$ cat src/rtl/atm_session_guard.sv
// ATM session guard: drives one inactivity/warning timer and turns its
// time_out flag into session warning and expiry events.
module atm_session_guard #(
   parameter logic [31:0] INACT_CYC = 32'd1500,
   parameter logic [31:0] WARN_CYC  = 32'd500,
   parameter int          CNT_W     = 8
) (
   input  logic             clk,
   input  logic             rst,
   input  logic             card_in,
   input  logic             activity,
   input  logic             session_end,
   input  logic             time_out,
   output logic             tmr_start,
   output logic             tmr_restart,
   output logic [31:0]      tmr_threshold,
   output logic             tmr_clr_n,
   output logic             warn_prompt,
   output logic             session_active,
   output logic             session_expired,
   output logic [CNT_W-1:0] expire_count
);

   typedef enum logic [2:0] {
      IDLE, ARM_A, ACTIVE, ARM_W, WARN, EXPIRE, END_CLR
   } state_t;

   state_t state, nxt;
   logic   card_q;
   logic   card_rise, card_fall, quit, to_ok, restart_nxt;

   assign card_rise = card_in & ~card_q;
   assign card_fall = ~card_in & card_q;
   assign quit      = session_end | card_fall;
   // A cleared timer may still show the previous phase's sticky flag.
   assign to_ok     = time_out & tmr_clr_n;

   always_comb begin
      nxt         = state;
      restart_nxt = 1'b0;
      unique case (state)
         IDLE:    if (card_rise) nxt = ARM_A;
         ARM_A:   nxt = ACTIVE;
         ACTIVE: begin
            if (quit)          nxt = END_CLR;
            else if (to_ok)    nxt = ARM_W;
            else if (activity) restart_nxt = 1'b1;
         end
         ARM_W:   nxt = WARN;
         WARN: begin
            if (quit)          nxt = END_CLR;
            else if (to_ok)    nxt = EXPIRE;
            else if (activity) nxt = ARM_A;
         end
         EXPIRE:  nxt = END_CLR;
         END_CLR: nxt = IDLE;
         default: nxt = IDLE;
      endcase
   end

   always_ff @(posedge clk or negedge rst) begin
      if (!rst) begin
         state           <= IDLE;
         card_q          <= 1'b1;
         tmr_start       <= 1'b0;
         tmr_restart     <= 1'b0;
         tmr_threshold   <= '0;
         tmr_clr_n       <= 1'b1;
         warn_prompt     <= 1'b0;
         session_active  <= 1'b0;
         session_expired <= 1'b0;
         expire_count    <= '0;
      end else begin
         state           <= nxt;
         card_q          <= card_in;
         tmr_start       <= 1'b0;
         tmr_restart     <= restart_nxt;
         tmr_threshold   <= '0;
         tmr_clr_n       <= 1'b1;
         warn_prompt     <= 1'b0;
         session_active  <= 1'b0;
         session_expired <= 1'b0;
         unique case (nxt)
            ARM_A: begin
               tmr_clr_n     <= 1'b0;
               tmr_threshold <= INACT_CYC;
            end
            ACTIVE: begin
               tmr_start      <= 1'b1;
               tmr_threshold  <= INACT_CYC;
               session_active <= 1'b1;
            end
            ARM_W: begin
               tmr_clr_n      <= 1'b0;
               tmr_threshold  <= WARN_CYC;
               session_active <= 1'b1;
            end
            WARN: begin
               tmr_start      <= 1'b1;
               tmr_threshold  <= WARN_CYC;
               warn_prompt    <= 1'b1;
               session_active <= 1'b1;
            end
            EXPIRE: begin
               session_expired <= 1'b1;
               if (~&expire_count)
                  expire_count <= expire_count + 1'b1;
            end
            END_CLR: tmr_clr_n <= 1'b0;
            default: ;
         endcase
      end
   end

endmodule

$ cat config.mk
export PLATFORM = ihp-sg13g2
export DESIGN_NAME = atm_session_guard
export DESIGN_NICKNAME = d
export VERILOG_FILES = /design/src/rtl/atm_session_guard.sv
export SDC_FILE = /design/constraint.sdc
export NUM_CORES = 1
export LEC_CHECK = 0
export BUFFER_PORTS_ARGS = -buffer_cell sg13g2_buf_2
export CAP_MARGIN = 20
export CELL_PAD_IN_SITES_DETAIL_PLACEMENT = 1
export CELL_PAD_IN_SITES_GLOBAL_PLACEMENT = 2
export CORE_MARGIN = 22
export CORE_UTILIZATION = 30
export CTS_BUF_LIST = sg13g2_buf_8
export CTS_CLUSTER_DIAMETER = 100
export DETAILED_ROUTE_END_ITERATION = 10
export GPL_TIMING_DRIVEN = 0
export PLACE_DENSITY_LB_ADDON = 0.1
export SETUP_SLACK_MARGIN = 0.05
export SYNTH_ARGS = -nofsm -noshare
export SYNTH_HDL_FRONTEND = slang
export SYNTH_SLANG_ARGS = --single-unit
$ cat constraint.sdc
create_clock -name clk -period 1.4 [get_ports clk]
set_clock_uncertainty 0.1 [all_clocks]
set_input_delay 0.21 -clock clk [delete_from_list [all_inputs] [get_ports clk]]
set_output_delay 0.21 -clock clk [all_outputs]
set_load 0.05 [all_outputs]
==> results of run 1 <==
[final cells by class]
| class | instances | area (um2) | area share |
|---|---|---|---|
| sequential | 21 | 1030 | 0.367 |
| inverter | 13 | 72.6 | 0.0258 |
| buffer | 30 | 234 | 0.0832 |
| clock buffer | 5 | 118 | 0.0419 |
| clock inverter | 3 | 16.3 | 0.00580 |
| multi-input combinational | 69 | 711 | 0.253 |
| tie | 24 | 174 | 0.0619 |
| timing repair buffer | 50 | 455 | 0.162 |
[cell families after synthesis]
family / after synthesis / share of synthesized area
and+or+nand+nor: 48 / 0.219
buffers and inverters: 43 / 0.152
DFF: 21 / 0.509
AOI/OAI and AO/OA: 16 / 0.0799
xor gates and xnor gates: 5 / 0.0359
other: 1 / 0.00359
[worst reg2reg max path: cells and delay by family (launching register included)]
kind | cells | stage delay [ns]
AND/OR/NAND/NOR | 3 | 0.27
buffers and inverters | 5 | 0.40
flip-flops | 1 | 0.18
AO/OA/AOI/OAI | 1 | 0.10
XOR/XNOR | 1 | 0.11
[routing by layer]
layer / vias up / global-route usage
Metal1: 561 / -
Metal2: 419 / 0.0912
Metal3: 4 / 0.0743
Metal4: 0 / 0
Metal5: - / 0
[power by group through the flow]
stage               logic, uW  clock network (uW)  registers (uW)
floorplan                 532                   0            1330
global placement          966                   0            1150
detailed placement        984                   0            1160
CTS                      1010                 444            1150
global route             1110                 466            1180
finish                   1030                 429            1160
[through the flow]
stage	util	std cells	area, um2
after global placement	0.375	184	2430
after CTS	0.412	203	2670
after floorplan	-	157	2190
after global routing	0.434	215	2810
after detailed placement	0.381	189	2470
final	0.434	215	2810
[placed cells by master, fill, tap and decap left out, types with 2 or more instances in the layout]
master,count
nand3_1,3
inv_1,15
nand4_1,4
nand2_1,6
and3_1,2
or2_1,3
tielo,24
xnor2_1,3
buf_1,48
nand2b_1,6
nor3_1,2
nor2b_1,2
nor4_2,2
dfrbpq_1,19
xor2_1,2
buf_2,30
buf_8,6
dfrbpq_2,2
nor2_2,2
o21ai_1,4
a21o_1,3
nor2b_2,2
a21oi_1,7
nor2_1,9
[worst min-delay path by stage]
stage                     cells after the start  slack (ns)                     endpoint                        start
after floorplan                               1        0.16             card_q$_DFF_PN1_                      card_in
after global placement                        1        0.18  expire_count[4]$_DFFE_PN0P_  expire_count[4]$_DFFE_PN0P_
after detailed placement                      1        0.19  expire_count[4]$_DFFE_PN0P_  expire_count[4]$_DFFE_PN0P_
after CTS                                     2        0.09             card_q$_DFF_PN1_                      card_in
after global routing                          2         0.1             card_q$_DFF_PN1_                      card_in
final                                         2        0.09             card_q$_DFF_PN1_                      card_in
[state kept, by name (all words and copies together), names as in the netlist]
| signal | count |
|---|---|
| tmr_restart | 1 |
| tmr_threshold | 3 |
| card_q | 1 |
| session_active | 1 |
| tmr_start | 1 |
| expire_count | 8 |
| tmr_clr_n | 1 |
| warn_prompt | 1 |
| session_expired | 1 |
| state | 3 |
[timing repair]
item | in CTS | in global routing
pin swaps | 1 | 10
resized for setup | 3 | 9
cloned | 0 | 0
endpoints found under the setup margin | 9 | 9
setup buffers | 6 | 12
==> metrics.yaml, run 1 <==
detailed_routing:
  dr_wl_metal4_um: 18
  antenna_left: 0
  drt_pass1_iterations: 4
  drt-initial-drc-count: 31
  via_per_inst: 4.58
  totalWireLength_um: 4800
  post_drt_wl_per_cell_um: 22.3
  post-route-drc-count: 0
  metal2_length_um: 2370
  via_count: 984
  wl_metal3_um: 2410
  highest-signal-layer: "Metal4"
floorplan:
  core_um2: 6480
  die-area_um2: 15900
  die_y_um: 126
  n_tap_cell: 0
  rows: 21
  die_x_um: 126
  initial_core_util: 0.312
  io_pins: 52
clocking:
  ctsHoldBuffers: 0
  clk_pin_slew_ns: 0.03
  ctsHtreeMaxLevel: 2
  cts.sinks: 21
  clock_latency_ns: 0.14
  cts_tree: "built"
  root_buffer: "buf_8"
  cts_made_buffers: 5
  cts_buffer_depth: 2
timing:
  period_share: 0.912
  drv_fanout: 0
  drv_slew: 0
  setup-tns-final_ns: 0
  hold_slack_ns: 0.0890
  relSlewSlack: 0.904
  clock.fmax_mhz: 783
  post-route-min-period_ns: 1.28
  layout_setup_ws_ns: 0.123
  hold_viol: 0
  max_slew.worst_pin.slew_ns: 0.241
  grt_setup_unrepaired: "true"
  setup_violations: 0
worst_setup_path:
  worst-path-buf-inv: 5
  timing.rr.end: "expire_count[2]$_DFFE_PN0P_"
  slowest_delay_ns: 0.18
  cp-startpoint: "card_q$_DFF_PN1_"
  critPathKind: "flip-flop to flip-flop"
  cp_cell_sequence: "or2_1, buf_8, buf_16, nand4_1, buf_2, inv_2, o21ai_1, buf_1, nor3_2, xor2_1"
  rr_startpoint: "card_q$_DFF_PN1_"
  endpoint: "expire_count[2]$_DFFE_PN0P_"
  critPathRequiredTime_ns: 1.31
  cp_data_arrival_time_ns: 1.19
  path_max_fanout: 6
  crit_family: "buffers and inverters"
  cp_slowest_cell: "dfrbpq_1"
  reg2reg_depth: 10
  end_kind: "flip-flop"
  start_kind: "flip-flop"
  critical_path_cell_count: 10
  worst-r2r-setup-slack_ns: 0.12
pwr:
  p_per_area_nw_per_um2: 931
  seqPwrFrac: 0.442
  clkPwrFrac: 0.164
  comb_power_share: 0.395
  power_uw: 2620
  power.internal_uw: 1670
  swShare: 0.361
  p_switching_uw: 947
  leakage_uw: 0.220
  ir_drop_mv: 4.77
final_layout:
  layout.nets: 220
  diodes: 0
  fill_cells: 488
  drive_above_1_share: 0.228
  area_growth_pct: 39.4
hold_path:
  hp-class: "primary input to flip-flop"
placed_design:
  gp_congestion: 0.548
  hpwl_um: 3760
  port_buffers: 27
  dp_slack_ns: -0.217
logic_synthesis:
  synthFlopType: "dfrbpq_1"
  synth_top_area_share: 0.509
  yosysMostFrequentCell: "buf_1"
  ys_types: 27
  ys_seq_area_frac: 0.509
  synthTopCellsByCount: "29 x buf_1, 21 x dfrbpq_1, 12 x inv_1, 10 x nor2_1, 7 x a21oi_1"
  yosys_warnings: 1
  synth_top_area_cell: "dfrbpq_1"
  synth_cells: 134
  syn_area_um2: 2020
  yosys_register_bits: 21
  synthTopCellsByArea: "dfrbpq_1 51%, buf_1 10%, nor2_1 3.6%"
  syn_avg_cell_area_um2: 15.1
grt:
  grt_max_degree: 9
  overflow: 0
  antenna_found_initial: 0
  grt_first_pass_wirelength_um: 6990
  grt_pass1_vias: 1058
  grt_usage: 0.0409
status:
  outcome: "completed"
flow_run:
  drv_cap: 0
Power figures use the tool's default switching activity.
==> inputs of run 2 (changes only) <==
CORE_MARGIN = unset   (was 22)
clock period = 1.36 ns   (was 1.4 ns; I/O delays follow)
==> metrics.yaml, run 2 (synthesis results as in run 1) <==
final_layout:
  largestRegisters: "expire_count (8), state (3), tmr_threshold (3)"
  largest_reg_flops: 8  # unchanged
  regMostFlops: "expire_count"
  post-route-util: 0.435  # +0.000840
  final_cells: 214  # -0.47%
  drive_above_1_share: 0.243  # +0.0151
  area_growth_pct: 39.6
  final_common_cell: "buf_1"
  layout.nets: 219  # -0.45%
  final_cell_mix: "46 x buf_1, 31 x buf_2, 24 x tielo"
  diodes: 0  # unchanged
  final_area_um2: 2820  # +0.19%
timing:
  period_share: 0.947  # +0.0342
  setup-tns-final_ns: 0  # unchanged
  drv_fanout: 0  # unchanged
  hold_viol: 0  # unchanged
  hold_slack_ns: 0.0852  # -0.00385 ns
  grt_setup_unrepaired: "true"
  max_slew.worst_pin.slew_ns: 0.233  # -0.00826 ns
  relSlewSlack: 0.907  # +0.00330
  clock.fmax_mhz: 777  # -0.77%
  post-route-min-period_ns: 1.29  # +0.00996 ns
  drv_slew: 0  # unchanged
  setup_violations: 0  # unchanged
pwr:
  comb_power_share: 0.391  # -0.004
  clkPwrFrac: 0.165  # about the same
  swShare: 0.359  # -0.00271
  seqPwrFrac: 0.444  # +0.002
  p_switching_uw: 962  # +1.6%
  p_per_area_nw_per_um2: 951  # +2.2%
  leakage_uw: 0.222  # +1.1%
  ir_drop_mv: 7.16  # +50%
  power.internal_uw: 1720  # +2.8%
floorplan:
  initial_core_util: 0.312  # unchanged
  die_x_um: 117  # -7.1%
  core_um2: 6480  # unchanged
  die-area_um2: 13700  # -14%
  n_tap_cell: 0  # unchanged
  io_pins: 52  # unchanged
  rows: 21  # unchanged
  die_y_um: 117  # -7.1%
worst_setup_path:
  path_max_fanout: 4  # -2
  worst-r2r-setup-slack_ns: 0.07  # -0.05 ns
  end_kind: "flip-flop"
  critPathKind: "flip-flop to flip-flop"
  start_kind: "flip-flop"
  critPathRequiredTime_ns: 1.28  # -0.03 ns
  cp_data_arrival_time_ns: 1.20  # about the same
clocking:
  root_buffer: "buf_8"
  clock_latency_ns: 0.14  # about the same
  cts.sinks: 21  # unchanged
  cts_tree: "built"
  clk_pin_slew_ns: 0.03  # about the same
  cts_buffer_depth: 2  # unchanged
  ctsHtreeMaxLevel: 2  # unchanged
  cts_made_buffers: 5  # unchanged
placed_design:
  gp_congestion: 0.523  # -4.7%
  postPlaceCellArea_um2: 2470  # unchanged
  port_buffers: 27  # unchanged
  dp.cells: 189  # unchanged
  hpwl_um: 3520  # -6.4%
detailed_routing:
  post_drt_wl_per_cell_um: 20.7  # -7.1%
  drt_pass1_iterations: 4  # unchanged
  wl_metal3_um: 2080  # -14%
  metal2_length_um: 2330  # -1.6%
  via_count: 971  # -1.3%
  antenna_left: 0  # unchanged
  post-route-drc-count: 0  # unchanged
  drt-initial-drc-count: 64  # +110%
  totalWireLength_um: 4440  # -7.5%
  via_per_inst: 4.54  # -0.86%
  dr_wl_metal4_um: 22  # +22%
hold_path:
  hp-class: "primary input to flip-flop"
flow_run:
  drv_cap: 0  # unchanged
grt:
  grt_usage: 0.0455  # +0.00460
  grt_pass1_vias: 1027  # -2.9%
  grt_first_pass_wirelength_um: 6820  # -2.5%
  overflow: 0  # unchanged
  antenna_found_initial: 0  # unchanged
  grt_max_degree: 9  # unchanged
status:
  outcome: "completed"
-- run 2: cell count changes in the layout (fill, tap and decap cells not counted), sizes merged --
| cell | delta |
|---|---|
| buf | -1 |
-- run 2: area by class of cell --
class / count / area, um2
Timing Repair Buffer: 49 / 450
Inverter: 13 / 72.6
Tie cell: 24 / 174
Fill cell: 481 / 3660
Sequential cell: 21 / 1030
Clock buffer: 5 / 118
Multi-Input combinational cell: 69 / 720
Buffer: 30 / 234
Clock inverter: 3 / 16.3
-- run 2: per-layer routing --
metal,share of wire,GRT usage,vias to the layer above
Metal3,0.47,0.0744,7
Metal5,0,0,-
Metal1,-,-,561
Metal4,0.0050,0,0
Metal2,0.53,0.113,403
-- run 2: through the flow --
step,power (uW),worst slack (ns)
3_3_place_gp,2170,-0.0107
6_report,2680,0.0727
4_1_cts,2670,0.0557
3_5_place_dp,2190,-0.237
2_1_floorplan,1920,0.0677
5_1_grt,2830,-0.0194
-- run 2: timing repair --
item / in CTS / in global routing
hold buffers: 0 / 0
pin swaps: 2 / 8
setup buffers: 7 / 10
setup endpoints to repair: 9 / 12
gates resized for setup: 4 / 12
-- run 2: power by group through the flow --
| stage | combinational (uW) | sequential [uW] | clock, uW |
|---|---|---|---|
| 6_report | 1050 | 1190 | 441 |
| 5_1_grt | 1140 | 1220 | 480 |
| 4_1_cts | 1030 | 1190 | 452 |
| 3_5_place_dp | 997 | 1200 | 0 |
| 3_3_place_gp | 988 | 1180 | 0 |
| 2_1_floorplan | 547 | 1370 | 0 |
-- run 2: worst max-delay path: stages (launching register included) --
cell	delay [ns]
dfrbpq_1	0.21
nand3_1	0.16
or2_2	0.20
o21ai_1	0.15
buf_1	0.11
buf_2	0.08
buf_2	0.08
xnor2_1	0.07
-- run 2: path summary, 6_finish.rpt --
check                                            startpoint                          end  cells past startpoint
worst max register to register  expire_count[0]$_DFFE_PN0P_  expire_count[0]$_DFFE_PN0P_                      7
min in group asynchronous                               rst   tmr_threshold[5]$_DFF_PN0_                      2
max in group asynchronous                               rst  expire_count[1]$_DFFE_PN0P_                      3
worst min register to register  expire_count[4]$_DFFE_PN0P_  expire_count[4]$_DFFE_PN0P_                      1
worst max-delay path            expire_count[0]$_DFFE_PN0P_  expire_count[0]$_DFFE_PN0P_                      7
worst min-delay path                                card_in             card_q$_DFF_PN1_                      2
==> inputs of run 3 (changes only) <==
CELL_PAD_IN_SITES_DETAIL_PLACEMENT = 0   (was 1)
==> metrics.yaml, run 3 (synthesis results as in run 1) <==
pwr:
  p_per_area_nw_per_um2: 946  # -0.51%
  seqPwrFrac: 0.443  # about the same
  power.internal_uw: 1740  # +0.89%
  comb_power_share: 0.394  # +0.003
  clkPwrFrac: 0.163  # -0.002
  p_switching_uw: 953  # -0.88%
  leakage_uw: 0.237  # +6.4%
  swShare: 0.355  # -0.00407
  ir_drop_mv: 7.17  # +0.14%
grt:
  grt_pass1_vias: 1028  # +0.097%
  grt_max_degree: 9  # unchanged
  grt_first_pass_wirelength_um: 6460  # -5.3%
  overflow: 0  # unchanged
  grt_usage: 0.0422  # -0.00335
  antenna_found_initial: 0  # unchanged
timing:
  drv_fanout: 0  # unchanged
  grt_setup_unrepaired: "true"
  clock.fmax_mhz: 763  # -1.8%
  post-route-min-period_ns: 1.31  # +0.0235 ns
  max_slew.worst_pin.slew_ns: 0.246  # +0.0129 ns
  layout_setup_ws_ns: 0.0493  # -0.0235 ns
  relSlewSlack: 0.902  # -0.00514
  hold_slack_ns: 0.0831  # -0.00213 ns
  period_share: 0.964  # +0.0173
  hold_viol: 0  # unchanged
  drv_slew: 0  # unchanged
  setup_violations: 0  # unchanged
worst_setup_path:
  reg2reg_depth: 10  # +3
  cp_slowest_cell: "dfrbpq_1"
  cp_data_arrival_time_ns: 1.23  # +0.03 ns
  critPathRequiredTime_ns: 1.28  # about the same
  slowest_delay_ns: 0.18  # -0.03 ns
  end_kind: "flip-flop"
  critPathKind: "flip-flop to flip-flop"
  timing.rr.end: "expire_count[2]$_DFFE_PN0P_"
  worst-r2r-setup-slack_ns: 0.05  # -0.02 ns
  rr_startpoint: "card_q$_DFF_PN1_"
  endpoint: "expire_count[2]$_DFFE_PN0P_"
  cp-startpoint: "card_q$_DFF_PN1_"
  cpMostUsedCell: "buf_2"
  path_max_fanout: 5  # +1
  start_kind: "flip-flop"
  cp_cell_sequence: "or2_1, buf_8, buf_16, nand4_1, buf_2, inv_2, o21ai_1, buf_2, nor3_2, xor2_1"
placed_design:
  gp_congestion: 0.523  # unchanged
  dp_slack_ns: -0.221  # +0.0166 ns
  dp.cells: 189  # unchanged
  hpwl_um: 3250  # -7.6%
  port_buffers: 27  # unchanged
final_layout:
  final_common_cell: "buf_1"
  layout.nets: 222  # +1.4%
  regMostFlops: "expire_count"
  largestRegisters: "expire_count (8), state (3), tmr_threshold (3)"
  final_cells: 217  # +1.4%
  diodes: 0  # unchanged
  largest_reg_flops: 8  # unchanged
  final_cell_mix: "50 x buf_1, 30 x buf_2, 24 x tielo"
  drive_above_1_share: 0.244  # +0.00125
  fill_cells: 435  # -9.6%
  area_growth_pct: 40.7
hold_path:
  hp-class: "primary input to flip-flop"
  holdPathStages: 2  # unchanged
detailed_routing:
  drt-initial-drc-count: 57  # -11%
  via_per_inst: 4.65  # +2.6%
  drt_pass1_iterations: 3  # -1
  wl_metal3_um: 2050  # -1.5%
  metal2_length_um: 2100  # -9.8%
  antenna_left: 0  # unchanged
  via_count: 1010  # +4.0%
  post_drt_wl_per_cell_um: 19.3  # -7.1%
  dr_wl_metal4_um: 25  # +14%
  totalWireLength_um: 4180  # -5.8%
  post-route-drc-count: 0  # unchanged
floorplan:
  rows: 21  # unchanged
  n_tap_cell: 0  # unchanged
  io_pins: 52  # unchanged
  die_y_um: 117  # unchanged
  initial_core_util: 0.312  # unchanged
  core_um2: 6480  # unchanged
  die_x_um: 117  # unchanged
  die-area_um2: 13700  # unchanged
status:
  outcome: "completed"
clocking:
  clock_latency_ns: 0.14  # about the same
  cts_buffer_depth: 2  # unchanged
  ctsHoldBuffers: 0  # unchanged
  cts_made_buffers: 5  # unchanged
  root_buffer: "buf_8"
  ctsHtreeMaxLevel: 2  # unchanged
  clk_pin_slew_ns: 0.03  # about the same
  cts.sinks: 21  # unchanged
  cts_tree: "built"
flow_run:
  drv_cap: 0  # unchanged
-- run 3: worst max-delay path: cells and delay by family (launching register included) --
kind                      cells  cell delay, ns
buffers and inverters         5            0.41
and+or+nand+nor               3            0.29
DFF                           1            0.18
AOI/OAI and AO/OA             1            0.11
xor gates and xnor gates      1            0.11
-- run 3: metrics by stage --
step / area, um2 / utilization / TNS [ns] / total power [uW]
floorplan: 2190 / - / 0 / 1920
global placement: 2430 / 0.375 / -0.0391 / 2170
detailed placement: 2470 / 0.381 / -1.48 / 2180
CTS: 2680 / 0.413 / 0 / 2650
global route: 2840 / 0.439 / -0.0545 / 2830
finish: 2840 / 0.439 / 0 / 2690
-- run 3: final cells by class --
type / instances / area (um2) / area share
buffer: 30 / 234 / 0.0824
inverter: 13 / 74.4 / 0.0262
clock buffer: 5 / 118 / 0.0415
timing repair buffer: 52 / 470 / 0.165
multi-input combinational: 69 / 717 / 0.252
clock inverter: 3 / 16.3 / 0.00575
sequential: 21 / 1040 / 0.365
tie: 24 / 174 / 0.0613
-- run 3: timing repair --
| action | 4_1_cts | 5_1_grt |
|---|---|---|
| setup endpoints to repair | 9 | 9 |
| setup buffers | 6 | 15 |
| gates resized for setup | 4 | 13 |
| hold endpoints to repair | 0 | 0 |
| pin swaps | 1 | 13 |
-- run 3: worst min-delay path by stage --
stage / startpoint / to / slack (ns)
final: card_in / card_q$_DFF_PN1_ / 0.08
after global routing: card_in / card_q$_DFF_PN1_ / 0.09
after CTS: card_in / card_q$_DFF_PN1_ / 0.08
after detailed placement: expire_count[4]$_DFFE_PN0P_ / expire_count[4]$_DFFE_PN0P_ / 0.18
after global placement: expire_count[4]$_DFFE_PN0P_ / expire_count[4]$_DFFE_PN0P_ / 0.18
after floorplan: card_in / card_q$_DFF_PN1_ / 0.15
-- run 3: metal layers --
metal / track usage / part of all wire / vias up
Metal1: - / - / 562
Metal2: 0.0956 / 0.50 / 442
Metal3: 0.0754 / 0.49 / 6
Metal4: 0 / 0.0060 / 0
Metal5: 0 / 0 / -
-- run 3: power groups by stage --
stage	Clock [uW]	Sequential, uW	Combinational [uW]
floorplan	0	1370	547
global placement	0	1180	988
detailed placement	0	1190	993
CTS	447	1180	1020
global route	475	1210	1140
finish	438	1190	1060
